==> config.mk <==
export PLATFORM = asap7
export DESIGN_NAME = alu_op_sequencer_flat
export DESIGN_NICKNAME = d
export VERILOG_FILES = /design/src/rtl/alu_op_sequencer_if.sv /design/src/rtl/alu_op_sequencer.sv /design/src/flat_wrapper.sv
export SDC_FILE = /design/constraint.sdc
export NUM_CORES = 1
export LEC_CHECK = 0
export BUFFER_PORTS_ARGS = -buffer_cell BUFx4_ASAP7_75t_R
export CAP_MARGIN = 10
export CELL_PAD_IN_SITES_DETAIL_PLACEMENT = 0
export CELL_PAD_IN_SITES_GLOBAL_PLACEMENT = 2
export CORE_AREA = 1 1 11.3 11.5
export CORNER = BC
export DETAILED_ROUTE_END_ITERATION = 6
export DIE_AREA = 0 0 12.3 12.5
export GPL_TIMING_DRIVEN = 0
export PLACE_DENSITY = 0.83
export SETUP_SLACK_MARGIN = 10.0
export SYNTH_ARGS = -nofsm -noshare
export SYNTH_HDL_FRONTEND = slang
export SYNTH_SLANG_ARGS = --single-unit
==> constraint.sdc <==
# times in ps, capacitances in fF
create_clock -name clk -period 480 [get_ports clk]
set_input_delay 24 -clock clk [delete_from_list [all_inputs] [get_ports clk]]
set_output_delay 24 -clock clk [all_outputs]
set_load 10 [all_outputs]
==> src/rtl/alu_op_sequencer_if.sv <==
// alu_op_sequencer_if: request, ALU mux, multi-cycle unit and response signals of the op sequencer
// Ports (by modport):
//   master - requester/datapath side: drives req_valid, req_op, alu_out, mc_done, rsp_ready
//   slave  - sequencer side: drives req_ready, alu_sel, mc_start, rsp_valid, rsp_data, rsp_err, busy
interface alu_op_sequencer_if #(
    parameter int N = 32
);
    logic         req_valid;
    logic         req_ready;
    logic [2:0]   req_op;
    logic [2:0]   alu_sel;
    logic [N-1:0] alu_out;
    logic         mc_start;
    logic         mc_done;
    logic         rsp_valid;
    logic         rsp_ready;
    logic [N-1:0] rsp_data;
    logic         rsp_err;
    logic         busy;
    modport master (
        output req_valid, req_op, alu_out, mc_done, rsp_ready,
        input  req_ready, alu_sel, mc_start, rsp_valid, rsp_data, rsp_err, busy
    );
    modport slave (
        input  req_valid, req_op, alu_out, mc_done, rsp_ready,
        output req_ready, alu_sel, mc_start, rsp_valid, rsp_data, rsp_err, busy
    );
endinterface

==> src/rtl/alu_op_sequencer.sv <==
// alu_op_sequencer: issues one ALU op at a time, waits on multi-cycle units, returns the result
// Ports:
//   clk   - rising-edge clock
//   rst_n - asynchronous active-low reset
//   bus   - alu_op_sequencer_if.slave: request (req_*), ALU mux select/result (alu_sel/alu_out),
//           multi-cycle unit start/done (mc_start/mc_done), response (rsp_*), busy
module alu_op_sequencer #(
    parameter int N       = 32,
    parameter int TIMEOUT = 64
) (
    input logic               clk,
    input logic               rst_n,
    alu_op_sequencer_if.slave bus
);
    localparam int CW = $clog2(TIMEOUT);
    typedef enum logic [1:0] {IDLE, SINGLE, MC_WAIT, RESP} state_t;
    state_t        r_state;
    logic [CW-1:0] r_cnt;
    logic [2:0]    r_sel;
    logic          r_mc_start;
    logic          r_rsp_valid;
    logic          r_rsp_err;
    logic [N-1:0]  r_rsp_data;
    logic          w_done;
    logic          w_tmo;
    logic          w_mc_op;
    // r_mc_start is high exactly in the first MC_WAIT cycle, where mc_done is ignored
    assign w_done        = !r_mc_start && bus.mc_done;
    assign w_tmo         = r_cnt == CW'(TIMEOUT - 1);
    assign w_mc_op       = bus.req_op == 3'd4 || bus.req_op == 3'd5;
    assign bus.req_ready = r_state == IDLE;
    assign bus.busy      = r_state != IDLE;
    assign bus.alu_sel   = r_sel;
    assign bus.mc_start  = r_mc_start;
    assign bus.rsp_valid = r_rsp_valid;
    assign bus.rsp_data  = r_rsp_data;
    assign bus.rsp_err   = r_rsp_err;
    always_ff @(posedge clk or negedge rst_n) begin
        if (!rst_n) begin
            r_state     <= IDLE;
            r_cnt       <= '0;
            r_sel       <= '0;
            r_mc_start  <= 1'b0;
            r_rsp_valid <= 1'b0;
            r_rsp_err   <= 1'b0;
            r_rsp_data  <= '0;
        end else begin
            case (r_state)
                IDLE: if (bus.req_valid) begin
                    r_sel <= bus.req_op;
                    if (w_mc_op) begin
                        r_state    <= MC_WAIT;
                        r_mc_start <= 1'b1;
                        r_cnt      <= '0;
                    end else if (bus.req_op == 3'd6) begin
                        r_state     <= RESP;
                        r_rsp_valid <= 1'b1;
                        r_rsp_data  <= '0;
                        r_rsp_err   <= 1'b1;
                    end else begin
                        r_state <= SINGLE;
                    end
                end
                SINGLE: begin
                    r_state     <= RESP;
                    r_rsp_valid <= 1'b1;
                    r_rsp_data  <= bus.alu_out;
                    r_rsp_err   <= 1'b0;
                end
                MC_WAIT: begin
                    r_mc_start <= 1'b0;
                    r_cnt      <= r_cnt + 1'b1;
                    // completion takes priority over a timeout in the same cycle
                    if (w_done || w_tmo) begin
                        r_state     <= RESP;
                        r_rsp_valid <= 1'b1;
                        r_rsp_data  <= w_done ? bus.alu_out : '0;
                        r_rsp_err   <= !w_done;
                    end
                end
                RESP: if (bus.rsp_ready) begin
                    r_state     <= IDLE;
                    r_rsp_valid <= 1'b0;
                end
                default: r_state <= IDLE;
            endcase
        end
    end
endmodule

==> src/flat_wrapper.sv <==
// flat-port wrapper written by rule: the top's interface ports become plain ports
module alu_op_sequencer_flat 
#(
    parameter int N       = 32,
    parameter int TIMEOUT = 64
)
  (clk, rst_n, bus_req_valid, bus_req_op, bus_alu_out, bus_mc_done, bus_rsp_ready, bus_req_ready, bus_alu_sel, bus_mc_start, bus_rsp_valid, bus_rsp_data, bus_rsp_err, bus_busy);
  alu_op_sequencer_if #(.N(N)) bus_i ();
  input logic clk;
  input logic rst_n;
  input wire logic [$bits(bus_i.req_valid)-1:0] bus_req_valid;
  input wire logic [$bits(bus_i.req_op)-1:0] bus_req_op;
  input wire logic [$bits(bus_i.alu_out)-1:0] bus_alu_out;
  input wire logic [$bits(bus_i.mc_done)-1:0] bus_mc_done;
  input wire logic [$bits(bus_i.rsp_ready)-1:0] bus_rsp_ready;
  output wire logic [$bits(bus_i.req_ready)-1:0] bus_req_ready;
  output wire logic [$bits(bus_i.alu_sel)-1:0] bus_alu_sel;
  output wire logic [$bits(bus_i.mc_start)-1:0] bus_mc_start;
  output wire logic [$bits(bus_i.rsp_valid)-1:0] bus_rsp_valid;
  output wire logic [$bits(bus_i.rsp_data)-1:0] bus_rsp_data;
  output wire logic [$bits(bus_i.rsp_err)-1:0] bus_rsp_err;
  output wire logic [$bits(bus_i.busy)-1:0] bus_busy;
  assign bus_i.req_valid = bus_req_valid;
  assign bus_i.req_op = bus_req_op;
  assign bus_i.alu_out = bus_alu_out;
  assign bus_i.mc_done = bus_mc_done;
  assign bus_i.rsp_ready = bus_rsp_ready;
  assign bus_req_ready = bus_i.req_ready;
  assign bus_alu_sel = bus_i.alu_sel;
  assign bus_mc_start = bus_i.mc_start;
  assign bus_rsp_valid = bus_i.rsp_valid;
  assign bus_rsp_data = bus_i.rsp_data;
  assign bus_rsp_err = bus_i.rsp_err;
  assign bus_busy = bus_i.busy;
  alu_op_sequencer #(.N(N), .TIMEOUT(TIMEOUT)) u_core (.clk(clk), .rst_n(rst_n), .bus(bus_i));
endmodule
==> asap7_excerpts/config.mk <==
# From asap7/config.mk (excerpt)
# A value set with ?= is a default, which the design's own settings replace.
export DONT_USE_CELLS          = *x1p*_ASAP7* *xp*_ASAP7*
export DONT_USE_CELLS          += SDF* ICG*
export PLACE_DENSITY ?= 0.60
export MIN_ROUTING_LAYER       ?= M2
export MIN_CLK_ROUTING_LAYER   ?= M4
export MAX_ROUTING_LAYER       ?= M7
==> asap7_excerpts/tech.lef <==
# From asap7/lef/asap7_tech_1x_201209.lef (excerpt)
LAYER M2
  TYPE ROUTING ;
  DIRECTION HORIZONTAL ;
  WIDTH 0.018 ;
  PITCH 0.045 0.036 ;
END M2
LAYER M3
  TYPE ROUTING ;
  DIRECTION VERTICAL ;
  PITCH 0.036 ;
  WIDTH 0.018 ;
END M3
LAYER M4
  TYPE ROUTING ;
  DIRECTION HORIZONTAL ;
  PITCH 0.048 ;
  WIDTH 0.024 ;
END M4
LAYER M5
  TYPE ROUTING ;
  DIRECTION VERTICAL ;
  PITCH 0.048 ;
  WIDTH 0.024 ;
END M5
LAYER M6
  TYPE ROUTING ;
  DIRECTION HORIZONTAL ;
  PITCH 0.064 ;
  WIDTH 0.032 ;
END M6
LAYER M7
  TYPE ROUTING ;
  DIRECTION VERTICAL ;
  PITCH 0.064 ;
  WIDTH 0.032 ;
  TYPE ROUTING ;
  DIRECTION VERTICAL ;
END M7
# From asap7/lef/asap7sc7p5t_28_R_1x_220121a.lef (excerpt)
SITE asap7sc7p5t
  CLASS CORE ;
  SIZE 0.054 BY 0.270 ;
END asap7sc7p5t
==> asap7_excerpts/setRC.tcl <==
# From asap7/setRC.tcl (excerpt)
# Resistance in kohm and capacitance in fF, per um of wire. Final timing uses extracted values instead.
set_layer_rc -layer M2 -resistance 4.62311E-02 -capacitance 1.84542E-01
set_layer_rc -layer M3 -resistance 3.63251E-02 -capacitance 1.53955E-01
set_layer_rc -layer M4 -resistance 2.03083E-02 -capacitance 1.89434E-01
set_layer_rc -layer M5 -resistance 1.93005E-02 -capacitance 1.71593E-01
set_layer_rc -layer M6 -resistance 1.18619E-02 -capacitance 1.76146E-01
set_layer_rc -layer M7 -resistance 1.25311E-02 -capacitance 1.47030E-01
set_wire_rc -signal -resistance 3.23151E-02 -capacitance 1.73323E-01
set_wire_rc -clock -resistance 5.13971E-02 -capacitance 1.44549E-01
==> asap7_excerpts/cells.lib <==
/* An excerpt, not the whole library; the values are those that the flow read. It holds, for a
   selection of cell families, the type with the most instances after synthesis of the first run.
   Some cells of the worst setup path after synthesis of the first run are included. Some of that
   path's arcs have their delay table, with only the index points near the path's slews and loads.
   Where several tables fit an arc's edges, the slowest sets its delay; tables that set no delay on
   this path are left out. All files have the units and conditions of the first. Other cells,
   attributes and tables are omitted. */
/* asap7/lib/NLDM/asap7sc7p5t_AO_RVT_FF_nldm_211120.lib.gz */
library (asap7sc7p5t_AO_RVT_FF_nldm_211120) {
  delay_model : table_lookup;
  capacitive_load_unit (1,ff);
  leakage_power_unit : "1pW";
  time_unit : "1ps";
  voltage_unit : "1V";
  nom_temperature : 0;
  nom_voltage : 0.77;
  operating_conditions (PVT_0P77V_0C) {
    process : 1;
    temperature : 0;
    voltage : 0.77;
  }
  lu_table_template (delay_template_7x7_x1) {
    variable_1 : input_net_transition;
    variable_2 : total_output_net_capacitance;
  }
  cell (AO221x2_ASAP7_75t_R) {
    area : 0.16038;
    pin (Y) {
      direction : output;
      function : "(A1 * A2) + (B1 * B2) + (C)";
      max_capacitance : 92.16;
      timing () {
        related_pin : "C";
        timing_sense : positive_unate;
        timing_type : combinational;
        when : "(A1 * !A2 * B1 * !B2)";
        cell_fall (delay_template_7x7_x1) {
          index_1 ("5, 10");
          index_2 ("2.88, 5.76, 11.52");
          values ( \
            "28.5583, 33.2913, 41.2124", \
            "29.6882, 34.4328, 42.3714" \
          );
        }
      }
    }
    pin (A1) {
      direction : input;
      capacitance : 0.523944;
      rise_capacitance : 0.516695;
      fall_capacitance : 0.523944;
    }
    pin (A2) {
      direction : input;
      capacitance : 0.489429;
      rise_capacitance : 0.487333;
      fall_capacitance : 0.489429;
    }
    pin (B1) {
      direction : input;
      capacitance : 0.570629;
      rise_capacitance : 0.570541;
      fall_capacitance : 0.570629;
    }
    pin (B2) {
      direction : input;
      capacitance : 0.537131;
      rise_capacitance : 0.537131;
      fall_capacitance : 0.532441;
    }
    pin (C) {
      direction : input;
      capacitance : 0.533998;
      rise_capacitance : 0.526702;
      fall_capacitance : 0.533998;
    }
  }
  cell (AO22x2_ASAP7_75t_R) {
    area : 0.1458;
    leakage_power () {
      value : 123.291;
    }
    pin (Y) {
      direction : output;
      function : "(A1 * A2) + (B1 * B2)";
      max_capacitance : 92.16;
    }
    pin (A1) {
      direction : input;
      capacitance : 0.572704;
      rise_capacitance : 0.572704;
      fall_capacitance : 0.572347;
    }
    pin (A2) {
      direction : input;
      capacitance : 0.622443;
      rise_capacitance : 0.615006;
      fall_capacitance : 0.622443;
    }
    pin (B1) {
      direction : input;
      capacitance : 0.609381;
      rise_capacitance : 0.609381;
      fall_capacitance : 0.601837;
    }
    pin (B2) {
      direction : input;
      capacitance : 0.648766;
      rise_capacitance : 0.648766;
      fall_capacitance : 0.64873;
    }
  }
}
/* asap7/lib/NLDM/asap7sc7p5t_INVBUF_RVT_FF_nldm_220122.lib.gz */
library (asap7sc7p5t_INVBUF_RVT_FF_nldm_211120) {
  lu_table_template (delay_template_7x7_x1) {
    variable_1 : input_net_transition;
    variable_2 : total_output_net_capacitance;
  }
  cell (BUFx6f_ASAP7_75t_R) {
    area : 0.1458;
    pin (Y) {
      direction : output;
      function : "A";
      max_capacitance : 184.32;
      timing () {
        related_pin : "A";
        timing_sense : positive_unate;
        timing_type : combinational;
        cell_fall (delay_template_7x7_x1) {
          index_1 ("10, 20, 40");
          index_2 ("2.88, 5.76, 11.52");
          values ( \
            "13.3651, 14.9841, 17.745", \
            "16.4406, 18.0847, 20.795", \
            "20.8547, 22.59, 25.426" \
          );
        }
      }
    }
    pin (A) {
      direction : input;
      capacitance : 1.33316;
      rise_capacitance : 1.33316;
      fall_capacitance : 1.32962;
    }
  }
  cell (INVx1_ASAP7_75t_R) {
    area : 0.04374;
    leakage_power () {
      value : 32.6162;
    }
    pin (Y) {
      direction : output;
      function : "!A";
      max_capacitance : 46.08;
    }
    pin (A) {
      direction : input;
      capacitance : 0.683716;
      rise_capacitance : 0.683678;
      fall_capacitance : 0.683716;
    }
  }
  cell (INVx3_ASAP7_75t_R) {
    area : 0.0729;
    pin (Y) {
      direction : output;
      function : "!A";
      max_capacitance : 92.16;
      timing () {
        related_pin : "A";
        timing_sense : negative_unate;
        timing_type : combinational;
        cell_fall (delay_template_7x7_x1) {
          index_1 ("40, 80");
          index_2 ("11.52, 23.04");
          values ( \
            "21.7159, 32.1808", \
            "28.1473, 41.9186" \
          );
        }
      }
    }
    pin (A) {
      direction : input;
      capacitance : 1.95945;
      rise_capacitance : 1.95867;
      fall_capacitance : 1.95945;
    }
  }
}
/* asap7/lib/NLDM/asap7sc7p5t_OA_RVT_FF_nldm_211120.lib.gz */
library (asap7sc7p5t_OA_RVT_FF_nldm_211120) {
  cell (OAI21x1_ASAP7_75t_R) {
    area : 0.11664;
    leakage_power () {
      value : 91.5746;
    }
    pin (Y) {
      direction : output;
      function : "(!A1 * !A2) + (!B)";
      max_capacitance : 46.08;
    }
    pin (A1) {
      direction : input;
      capacitance : 1.23921;
      rise_capacitance : 1.23921;
      fall_capacitance : 1.22492;
    }
    pin (A2) {
      direction : input;
      capacitance : 1.07892;
      rise_capacitance : 1.07761;
      fall_capacitance : 1.07892;
    }
    pin (B) {
      direction : input;
      capacitance : 1.37889;
      rise_capacitance : 1.37827;
      fall_capacitance : 1.37889;
    }
  }
}
/* asap7/lib/NLDM/asap7sc7p5t_SIMPLE_RVT_FF_nldm_211120.lib.gz */
library (asap7sc7p5t_SIMPLE_RVT_FF_nldm_250407) {
  lu_table_template (delay_template_7x7) {
    variable_1 : input_net_transition;
    variable_2 : total_output_net_capacitance;
  }
  cell (NAND2x2_ASAP7_75t_R) {
    area : 0.1458;
    pin (Y) {
      direction : output;
      function : "(!A) + (!B)";
      max_capacitance : 92.16;
      timing () {
        related_pin : "A";
        timing_sense : negative_unate;
        timing_type : combinational;
        cell_rise (delay_template_7x7) {
          index_1 ("20, 40");
          index_2 ("5.76, 11.52, 23.04");
          values ( \
            "18.7669, 26.515, 41.8539", \
            "24.8643, 33.517, 48.88" \
          );
        }
      }
    }
    pin (A) {
      direction : input;
      capacitance : 2.09909;
      rise_capacitance : 2.09909;
      fall_capacitance : 2.03619;
    }
    pin (B) {
      direction : input;
      capacitance : 2.22176;
      rise_capacitance : 2.21795;
      fall_capacitance : 2.22176;
    }
  }
  cell (NOR2x1_ASAP7_75t_R) {
    area : 0.08748;
    cell_leakage_power : 45.8729;
    leakage_power () {
      value : 45.8729;
    }
    pin (Y) {
      direction : output;
      function : "(!A * !B)";
      max_capacitance : 46.08;
    }
    pin (A) {
      direction : input;
      capacitance : 1.08944;
      rise_capacitance : 1.05275;
      fall_capacitance : 1.08944;
    }
    pin (B) {
      direction : input;
      capacitance : 1.10419;
      rise_capacitance : 1.10419;
      fall_capacitance : 1.10223;
    }
  }
}
/* asap7/lib/NLDM/asap7sc7p5t_SEQ_RVT_FF_nldm_220123.lib */
library (asap7sc7p5t_SEQ_RVT_FF_nldm_220123) {
  lu_table_template (delay_template_7x7) {
    variable_1 : input_net_transition;
    variable_2 : total_output_net_capacitance;
  }
  cell (DFFASRHQNx1_ASAP7_75t_R) {
    area : 0.37908;
    leakage_power () {
      value : 190.671;
    }
    pin (QN) {
      direction : output;
      function : "IQN";
      max_capacitance : 46.08;
      timing () {
        related_pin : "CLK";
        timing_sense : non_unate;
        timing_type : rising_edge;
        cell_fall (delay_template_7x7) {
          index_1 ("5, 10");
          index_2 ("1.44, 2.88, 5.76");
          values ( \
            "40.4407, 46.7566, 56.3899", \
            "41.9779, 48.2945, 57.9249" \
          );
        }
      }
    }
    pin (CLK) {
      direction : input;
      capacitance : 0.503152;
      rise_capacitance : 0.503152;
      fall_capacitance : 0.502958;
    }
    pin (D) {
      direction : input;
      capacitance : 0.623429;
      rise_capacitance : 0.623429;
      fall_capacitance : 0.620511;
    }
    pin (RESETN) {
      direction : input;
      capacitance : 0.802909;
      rise_capacitance : 0.802909;
      fall_capacitance : 0.800303;
    }
    pin (SETN) {
      direction : input;
      capacitance : 1.16446;
      rise_capacitance : 1.16211;
      fall_capacitance : 1.16446;
    }
    ff (IQN,IQNN) {
      clear : "!SETN";
      clocked_on : "CLK";
      next_state : "!D";
      preset : "!RESETN";
    }
  }
}
### The excerpt's cells in the synthesized netlist of the first run

Cells by type
* INVx1: number 49, total area 2.143 um^2
* DFFASRHQNx1: number 46, total area 17.438 um^2
* AO22x2: number 28, total area 4.082 um^2
* OAI21x1: number 8, total area 0.933 um^2
* NOR2x1: number 6, total area 0.525 um^2
* BUFx6f: number 3, total area 0.437 um^2
* AO221x2: number 2, total area 0.321 um^2
* NAND2x2: number 1, total area 0.146 um^2
* INVx3: number 1, total area 0.073 um^2
* types not in the excerpt (21): number 46, total area 4.841 um^2
* total: number 190, total area 30.939 um^2

### Slew, load and delay along the worst setup path after synthesis of the first run

OpenSTA, ideal clock, no wires.

* path kind: reg2reg
* launch clock arrival: 0.0 ps

Arcs
* DFFASRHQNx1: timing arc CLK -> QN, edges rise -> fall, input transition 0.0 ps, load 4.39 fF, arc delay 50.3 ps, arrival at the output 50.3 ps
* NAND2x2: timing arc A -> Y, edges fall -> rise, input transition 34.0 ps, load 11.96 fF, arc delay 32.0 ps, arrival at the output 82.2 ps
* INVx3: timing arc A -> Y, edges rise -> fall, input transition 44.6 ps, load 13.72 fF, arc delay 24.5 ps, arrival at the output 106.8 ps
* AO31x2: timing arc A3 -> Y, edges fall -> fall, input transition 31.7 ps, load 1.07 fF, arc delay 19.8 ps, arrival at the output 126.5 ps
* AO221x2: timing arc C -> Y, edges fall -> fall, input transition 6.5 ps, load 5.79 fF, arc delay 33.7 ps, arrival at the output 160.2 ps
* BUFx6f: timing arc A -> Y, edges fall -> fall, input transition 21.4 ps, load 7.34 fF, arc delay 19.1 ps, arrival at the output 179.4 ps
* AOI221x1: timing arc B1 -> Y, edges fall -> rise, input transition 10.0 ps, load 0.62 fF, arc delay 10.3 ps, arrival at the output 189.7 ps

* arrival time: 189.7 ps
* data required time: 464.6 ps
* slack: 274.9 ps

==> impl_metrics.json, run 1 <==
{
  "synth_largest_area_cell": "DFFASRHQNx1",
  "violations": "hold timing",
  "internal-power_mw": 0.5147,
  "outcome": "finished, violations left",
  "grt_pass1_wl_um": 1128,
  "final.setup_skew_ps": 3.125,
  "number_of_standard_cells_in_the_final_layout_excluding_fillers": 433,
  "cp_data_arrival_time_ps": 238,
  "design.final.nets": 397,
  "min_period_over_period_pct": 43.67,
  "first_global_vias": 2406,
  "grtUsageTotal_pct": 5.682,
  "area_of_the_placeable_core_um2": 105.3,
  "design_power_total_mw": 0.9632,
  "synth_top_area_share_pct": 56.36,
  "power_density_mw_per_mm2": 20650,
  "combinational_share_of_power_pct": 63.8,
  "clock_path_buffers": 2,
  "tightestPinTransition_ps": 100.2,
  "multi_input_comb_area_um2": 10.42,
  "placedCellCount": 390,
  "globalRoute.totalOverflow": 0,
  "route.detailed.wl_per_inst_um": 1.605,
  "synthesis.area_um2": 30.94,
  "floorplan.die_area_um2": 153.8,
  "postCtsResizedCells": 0,
  "synth-seq-cells": 46,
  "htreeDepth": 2,
  "cp.required_ps": 508,
  "dieWidth_um": 12.30,
  "via_count": 2404,
  "ios": 80,
  "dr_wl_m4_um": 68,
  "drtIter0Drc": 57,
  "dr.pass1.iters": 3,
  "peakVddDrop_mv": 5.158,
  "sw_frac_of_total_pct": 46.56,
  "drive_gt1_share_pct": 48.46,
  "n_fill_cell": 537,
  "gpl.final_weighted_congestion": 0.5159,
  "numCtsBuffers": 5,
  "placement.io_buffers": 79,
  "area_growth_pct": 50.75,
  "tritoncts": "done",
  "insertedDiodeCount": 0,
  "max_slew_headroom_pct": 68.68,
  "largest_net_degree_at_the_start_of_global_routing": 47,
  "hold_path_class": "input port to async pin",
  "antenna_left": 0,
  "path_clk_slew_ps": 30,
  "cp-end-kind": "flip-flop",
  "timing.final.ws_setup_ps": 270.4,
  "setup_repair_after_global_routing_missed_its_margin": "false",
  "p_leak_nw": 20.64,
  "num_rows": 38,
  "avgSynthCellArea_um2": 0.1628,
  "highest-signal-layer": "M5",
  "period_needed_ps": 209.6,
  "maxClockFrequency_mhz": 4771,
  "seq_power_share_pct": 27.2,
  "detail_route.wirelength_um": 695,
  "routed-wl-m3_um": 316,
  "cts-root-buf": "BUFx2",
  "cap_violations": 0,
  "post_drt_via_cell_ratio": 5.552,
  "drt-m2-wl_um": 275,
  "remaining_drc_errors": 0,
  "synth_area_leaders": "DFFASRHQNx1 (56%), AO22x2 (13%), INVx1 (6.9%)",
  "seq_area_frac_synth_pct": 56.36,
  "place_hpwl_um": 512.4,
  "hold_viol": 1,
  "timing_max_transition_violations_final": 0,
  "initial_utilization_pct": 29.39,
  "clockPowerShare_pct": 9.0,
  "preCtsSetupSlack_ps": 272.9,
  "synthCells": 190,
  "number_of_unique_standard_cell_types_used_by_synthesis": 30,
  "synth-warning-count": 1,
  "setup_tns_ps": 0,
  "critPathMaxFanout": 10,
  "critPathKind": "flip-flop to flip-flop",
  "clock_latency_ps": 39,
  "holdWs_ps": -1.195,
  "clkSinkCount": 46,
  "critPathLaunchType": "flip-flop",
  "die_h_um": 12.50,
  "regArea_um2": 17.44,
  "total_switching_power_mw": 0.4484,
  "setup_viol_count_final": 0
}
worst max-delay path, stage by stage, from the launching register on:
cell	delay (ps)
DFFASRHQNx1	59
OR4x1	40
OR3x1	28
AO221x2	37
BUFx6f	21
AOI221x1	11
layout by cell type (no fill, tap or decap), types with 2 or more instances in the layout:
master	synthesis	layout
TIEHIx1	1	46
INVx1	49	49
BUFx6f	3	3
NAND2x1	4	4
BUFx12	0	2
AO22x2	28	28
OR3x1	4	4
AOI221x1	2	2
OA211x2	2	2
NOR2x1	6	6
OAI21x1	8	8
BUFx2	4	45
BUFx4	0	79
AO21x1	8	8
AO22x1	4	4
AO32x1	2	2
AND2x2	4	4
DFFASRHQNx1	46	46
AO221x2	2	2
per-stage QoR:
stage               utilization [%]  instance area [µm²]
detailed placement            41.02                43.19
global route                  44.31                46.64
finish                        44.31                46.64
CTS                           44.24                46.57
floorplan                         -                32.91
global placement              41.02                43.19
state kept, by name, indices dropped and copies added, names as in the netlist:
name	cells
u_core.r_cnt	6
u_core.bus.rsp_data	32
u_core.r_state	2
u_core.bus.rsp_valid	1
u_core.bus.rsp_err	1
u_core.bus.mc_start	1
u_core.bus.alu_sel	3
cells in the mapped netlist, drive strengths merged:
master	instances
DFFASRHQN	46
OA211	2
BUF	8
OAI21	8
INV	50
OA21	1
AND3	1
OR4	2
TIEHI	1
OR2	1
NAND2	5
OAI22	1
AO22	32
AO21	8
AND2	4
NOR2	6
AND4	1
AO32	2
AO31	1
OR3	5
NOR3	1
AOI221	2
AO221	2
cell type report:
| class | instances | share of cell area [%] |
|---|---|---|
| Multi-Input combinational cell | 85 | 22.35 |
| Tap cell | 76 | 4.751 |
| Timing Repair Buffer | 115 | 22.91 |
| Inverter | 50 | 4.751 |
| Clock buffer | 7 | 1.782 |
| Tie cell | 46 | 4.314 |
| Buffer | 8 | 1.751 |
| Sequential cell | 46 | 37.39 |
worst paths after layout:
kind / slack (ps) / end / cells past startpoint / startpoint
setup / recovery: 270 / u_core.bus.rsp_err / 5 / u_core.r_cnt[0]
hold / removal: -1 / u_core.bus.rsp_data[22] / 2 / rst_n
setup reg to reg: 270 / u_core.bus.rsp_err / 5 / u_core.r_cnt[0]
hold reg to reg: 38 / u_core.bus.rsp_valid / 1 / u_core.bus.rsp_valid
max in group asynchronous: 447 / u_core.r_cnt[5] / 2 / rst_n
min in group clk: 3 / u_core.bus.alu_sel[2] / 2 / bus_req_op[2]
layer usage:
layer	track usage, %	vias to the layer above
M5	1.816	0
M4	2.068	42
M7	0	-
M3	10.89	129
M6	0	0
M2	13.11	1316
M1	-	917
logic make-up after synthesis:
family | Yosys count | share of synthesized area [%]
AOI/OAI and AO/OA | 59 | 25.59
and+or+nand+nor | 26 | 8.106
other | 1 | 0.1414
DFF | 46 | 56.36
buffers and inverters | 58 | 9.802
power by group through the flow:
stage / sequential [mW] / combinational, mW / clock [mW]
final: 0.262 / 0.615 / 0.0869
after detailed placement: 0.267 / 0.611 / 0
after global routing: 0.266 / 0.639 / 0.0930
after floorplan: 0.263 / 0.465 / 0
after global placement: 0.266 / 0.610 / 0
after CTS: 0.262 / 0.620 / 0.0895
repair_timing:
action	in CTS	in global routing
hold buffers	35	1
endpoints found under the hold margin	76	1
setup buffers	0	0
No activity file was read; power rests on OpenSTA's default activity.
==> inputs of run 2 (changes only) <==
--- a/config.mk
+++ b/config.mk
@@ -14,7 +14,7 @@
 export DETAILED_ROUTE_END_ITERATION = 6
 export DIE_AREA = 0 0 12.3 12.5
 export GPL_TIMING_DRIVEN = 0
-export PLACE_DENSITY = 0.83
+export PLACE_DENSITY = 0.85
 export SETUP_SLACK_MARGIN = 10.0
 export SYNTH_ARGS = -nofsm -noshare
 export SYNTH_HDL_FRONTEND = slang
==> constraint.sdc (replaced) <==
# times in ps, capacitances in fF
create_clock -name clk -period 180 [get_ports clk]
set_input_delay 9 -clock clk [delete_from_list [all_inputs] [get_ports clk]]
set_output_delay 9 -clock clk [all_outputs]
set_load 10 [all_outputs]
==> run 2 against run 1 <==
  * Final cell count grew 12%
  * Clock power grew 130%
  * First-iteration DRC count shrank 25%
  * Power grew to 2.7 times the previous value
  * The flow finishes with violations (setup timing)
  * Non-clock buffer count grew 51
  * Hold slack gained 4.8 ps
  * Die area is the same
  * Combinational power grew to 2.9 times the previous value
  * Largest power group unchanged
  * Critical path depth is the same
  * Via count grew 8.8%
  * Clock-buffer cell count shrank 1
  * Largest cell class unchanged
  * Critical endpoint is now u_core.bus.rsp_data[13]
  * Global-route usage grew 0.35 points
==> impl_metrics.json, run 2 (same netlist as run 1, synthesis figures left out) <==
{
  "largest_register_ffs": 32,
  "cap_violations": 0,
  "design.final.nets": 448,
  "antenna_left": 0,
  "first_global_vias": 2627,
  "grtUsageTotal_pct": 6.036,
  "htreeDepth": 2,
  "reg2reg_from": "u_core.r_cnt[0]",
  "gpl.final_weighted_congestion": 0.5093,
  "globalRoute.totalOverflow": 0,
  "initial_utilization_pct": 29.39,
  "tightestPinTransition_ps": 153.9,
  "regArea_um2": 17.44,
  "outcome": "finished, violations left",
  "hold_path_class": "input port to flip-flop",
  "drtIter0Drc": 43,
  "final.setup_skew_ps": 4.271,
  "largest_net_degree_at_the_start_of_global_routing": 47,
  "die_h_um": 12.50,
  "crit_path_start": "u_core.r_cnt[0]",
  "critPathLaunchType": "flip-flop",
  "cts-root-buf": "BUFx2",
  "grt_pass1_wl_um": 1197,
  "peakVddDrop_mv": 14.59,
  "dieWidth_um": 12.30,
  "setup_repair_after_global_routing_missed_its_margin": "true",
  "cp-end-kind": "flip-flop",
  "n_fill_cell": 563,
  "drt-m2-wl_um": 282,
  "path_clk_slew_ps": 31,
  "maxClockFrequency_mhz": 5335,
  "timing_max_transition_violations_final": 0,
  "max_slew_headroom_pct": 51.91,
  "final_cell_area_um2": 50.49,
  "num_rows": 38,
  "dr.pass1.iters": 3,
  "routed-wl-m3_um": 343,
  "route.detailed.wl_per_inst_um": 1.520,
  "violations": "setup timing",
  "clock_path_buffers": 2,
  "critPathMaxFanout": 10,
  "period_needed_ps": 187.4,
  "floorplan.die_area_um2": 153.8,
  "ios": 80,
  "area_of_the_placeable_core_um2": 105.3,
  "clkSinkCount": 46,
  "drive_gt1_share_pct": 55.01,
  "area_growth_pct": 63.19,
  "setup_viol_count_final": 34,
  "cp.required_ps": 218,
  "dr_wl_m4_um": 77,
  "tritoncts": "done",
  "mostFrequentLayoutCells": "BUFx2 (86), BUFx4 (79), INVx1 (49), DFFASRHQNx1 (46), TIEHIx1 (46)",
  "placement.io_buffers": 79,
  "multi_input_comb_area_um2": 10.42,
  "clock_latency_ps": 41,
  "timing.final.ws_setup_ps": -7.442,
  "holdCritStartpoint": "bus_req_valid",
  "place_hpwl_um": 500.8,
  "numCtsBuffers": 5,
  "p_leak_nw": 23.26,
  "remaining_drc_errors": 0,
  "power_density_mw_per_mm2": 52380,
  "holdWs_ps": 3.561,
  "critPathKind": "flip-flop to flip-flop",
  "insertedDiodeCount": 0,
  "final_common_cell": "BUFx2",
  "hold_viol": 0,
  "post_drt_via_cell_ratio": 5.392,
  "cp_data_arrival_time_ps": 225,
  "min_period_over_period_pct": 104.1,
  "dpl-instance-area_um2": 43.26,
  "detail_route.wirelength_um": 737,
  "via_count": 2615
}
## run 2: layer usage
| metal | vias to the layer above | share of wire [%] | GRT usage (%) |
|---|---|---|---|
| M1 | 1020 | - | - |
| M2 | 1401 | 38 | 13.70 |
| M3 | 148 | 47 | 11.97 |
| M4 | 46 | 10 | 2.120 |
| M5 | 0 | 4.5 | 1.734 |
| M6 | 0 | 0 | 0 |
| M7 | - | 0 | 0 |
## run 2: what timing repair did
item / 4_1_cts / 5_1_grt
resized for setup: 3 / 0
setup buffers: 8 / 0
pin swaps: 7 / 4
hold endpoints to repair: 85 / 1
hold buffers: 76 / 1
cloned: 2 / 0
setup endpoints to repair: 35 / 35
## run 2: area by class of cell
type                       instances  area share (%)
sequential                        46           34.54
tap                               76           4.389
timing repair buffer             166           28.93
tie                               46           3.985
clock buffer                       6           1.068
buffer                             8           1.733
clock inverter                     2          0.2888
multi-input combinational         85           20.65
inverter                          50           4.418
## run 2: final timing paths
check	end	slack [ps]	depth (start not counted)
min in group asynchronous	u_core.bus.rsp_data[3]	21	3
min	u_core.r_state[0]	4	4
max in group asynchronous	u_core.bus.rsp_data[11]	127	3
max	u_core.bus.rsp_data[13]	-7	5
min reg2reg	u_core.bus.rsp_valid	41	1
max reg2reg	u_core.bus.rsp_data[13]	-7	5
## run 2: through the flow
stage | utilization (%) | total power [mW] | setup slack, ps | instances | TNS, ps
after global placement | 41.09 | 2.338 | -27.96 | 390 | -798.4
after CTS | 47.89 | 2.659 | -5.642 | 484 | -135.4
final | 47.96 | 2.645 | -7.442 | 485 | -163.2
after floorplan | - | 1.947 | -19.63 | 235 | -521.8
after detailed placement | 41.09 | 2.343 | -29.55 | 390 | -823.2
after global routing | 47.96 | 2.731 | -12.43 | 485 | -301.2
## run 2: power by group
group / internal (mW) / switching (mW) / leakage (nW)
combinational: 0.729 / 1.04 / 17.6
sequential: 0.612 / 0.0699 / 5.18
clock: 0.0695 / 0.128 / 0.468
total: 1.41 / 1.23 / 23.3
## run 2: critical path: stages, from the launching register on
cell and delay (ps):
DFFASRHQNx1 49, OR4x1 31, OR3x1 24, AO221x2 38, BUFx6f 21, AO22x2 20
==> inputs of run 3 (changes only) <==
==> constraint.sdc (replaced) <==
# times in ps, capacitances in fF
create_clock -name clk -period 180 [get_ports clk]
set_input_delay 18 -clock clk [delete_from_list [all_inputs] [get_ports clk]]
set_output_delay 18 -clock clk [all_outputs]
set_load 10 [all_outputs]
==> run 3 against run 2 <==
  * The run still ends with setup timing unresolved
  * Setup slack worse by 0.42 ps
  * Hold slack worse by 0.60 ps
  * Fmax is 0.22% lower
==> impl_metrics.json, run 3 (same netlist as run 1, synthesis figures left out) <==
{
  "outcome": "finished, violations left",
  "max_slew_headroom_pct": 72.86,
  "clkSinkCount": 46,
  "route.detailed.wl_per_inst_um": 1.558,
  "die_h_um": 12.50,
  "clock_latency_ps": 41,
  "drive_gt1_share_pct": 53.42,
  "violations": "setup timing",
  "tightestPinTransition_ps": 86.85,
  "dieWidth_um": 12.30,
  "cp-end-kind": "flip-flop",
  "hold_path_class": "input port to flip-flop",
  "htreeDepth": 2,
  "critPathLaunchType": "flip-flop",
  "area_of_the_placeable_core_um2": 105.3,
  "grtUsageTotal_pct": 5.836,
  "placement.io_buffers": 79,
  "via_count": 2551,
  "hold_viol": 0,
  "p_leak_nw": 23.06,
  "crit_chain": "OR4x1 -> OR3x1 -> AO221x2 -> BUFx6f -> AO22x2",
  "min_period_over_period_pct": 104.4,
  "area_growth_pct": 60.79,
  "final.setup_skew_ps": 4.135,
  "antenna_left": 0,
  "crit_buf_inv": 1,
  "setup_tns_ps": -158.0,
  "timing.reg2reg.worst_path_depth": 5,
  "tritoncts": "done",
  "clock_path_buffers": 2,
  "floorplan.die_area_um2": 153.8,
  "timing.critical_path.depth": 5,
  "timing.final.ws_setup_ps": -7.859,
  "dr.pass1.iters": 3,
  "place_hpwl_um": 500.8,
  "highest_cell_delay_on_the_worst_timing_path_ps": 49,
  "design.final.nets": 434,
  "first_global_vias": 2451,
  "gpl.final_weighted_congestion": 0.5093,
  "power_density_mw_per_mm2": 53480,
  "holdCritStartpoint": "bus_alu_out[29]",
  "dpl-instance-area_um2": 43.26,
  "whs_path_depth": 3,
  "cp_data_arrival_time_ps": 225,
  "setup_viol_count_final": 34,
  "final_cell_area_um2": 49.75,
  "crit_family": "compound AO/OA/AOI/OAI gates",
  "final_common_cell": "BUFx4",
  "path_clk_slew_ps": 30,
  "num_rows": 38,
  "crit_path_top_delay_cell": "DFFASRHQNx1",
  "largest_net_degree_at_the_start_of_global_routing": 41,
  "preCtsSetupSlack_ps": -29.55,
  "design_power_total_mw": 2.660,
  "peakVddDrop_mv": 14.57,
  "drtIter0Drc": 37,
  "globalRoute.totalOverflow": 0,
  "finish.utilization_pct": 47.26,
  "cp.required_ps": 218,
  "largest_register_ffs": 32,
  "initial_utilization_pct": 29.39,
  "remaining_drc_errors": 0,
  "crit_path_start": "u_core.r_cnt[0]",
  "setup_repair_after_global_routing_missed_its_margin": "true",
  "mostFrequentLayoutCells": "BUFx4 (77), BUFx2 (69), INVx1 (49), DFFASRHQNx1 (46), TIEHIx1 (46)",
  "post_drt_via_cell_ratio": 5.416,
  "critPathKind": "flip-flop to flip-flop",
  "grt_pass1_wl_um": 1153,
  "timing_max_transition_violations_final": 0,
  "cap_violations": 0,
  "detail_route.wirelength_um": 734,
  "numCtsBuffers": 5,
  "ios": 80,
  "cts-root-buf": "BUFx2",
  "maxClockFrequency_mhz": 5323,
  "insertedDiodeCount": 0,
  "period_needed_ps": 187.9,
  "critPathMaxFanout": 10,
  "reg2reg_from": "u_core.r_cnt[0]"
}
-- run 3: cell types whose count changed in the layout (fill, tap and decap cells not counted) --
cell / change
BUFx2: -17
BUFx3: +2
BUFx4: -2
BUFx12f: +1
BUFx4f: +1
BUFx6f: +1
-- run 3: routing by layer --
layer  up-vias  track usage (%)  routed length (µm)
M7           -                0                   0
M1         992                -                   -
M5           0            1.679                  33
M2        1364            13.44                 287
M3         151            11.27                 341
M6           0                0                   0
M4          44            2.225                  72
-- run 3: timing repair --
action	in CTS	in global routing
endpoints found under the setup margin	36	36
pin swaps	7	4
hold buffers	40	20
endpoints found under the hold margin	84	20
setup buffers	8	3
gates resized for setup	4	4
cloned	2	0
-- run 3: cell type report --
cell class	instances	area, µm²
tie	46	2.012
tap	76	2.216
buffer	8	0.8748
inverter	50	2.231
clock inverter	2	0.1458
clock buffer	6	0.5395
multi-input combinational	85	10.42
timing repair buffer	152	13.87
fill	539	55.52
sequential	46	17.44
-- run 3: power breakdown --
part	switching, mW	leakage [nW]	internal, mW
clock	0.127	0.468	0.0694
combinational	1.04	17.4	0.743
sequential	0.0697	5.18	0.612
total	1.24	23.1	1.42
-- run 3: stage by stage --
stage / hold WS [ps] / std cells
after global placement: 31.82 / 390
final: 2.966 / 471
after floorplan: 1.097 / 235
after CTS: 0.8198 / 448
after detailed placement: 31.71 / 390
after global routing: 0.004267 / 471
-- run 3: final timing paths --
check	slack, ps	to
max in group asynchronous	127	u_core.bus.rsp_data[28]
worst max register to register	-8	u_core.bus.rsp_data[13]
worst max-delay path	-8	u_core.bus.rsp_data[13]
worst min register to register	40	u_core.bus.rsp_valid
min in group asynchronous	6	u_core.bus.rsp_data[27]
worst min-delay path	3	u_core.bus.rsp_data[29]
-- run 3: worst register-to-register path, stage delays in order (launching register included) --
cell and delay (ps):
DFFASRHQNx1 49, OR4x1 32, OR3x1 24, AO221x2 38, BUFx6f 22, AO22x2 21
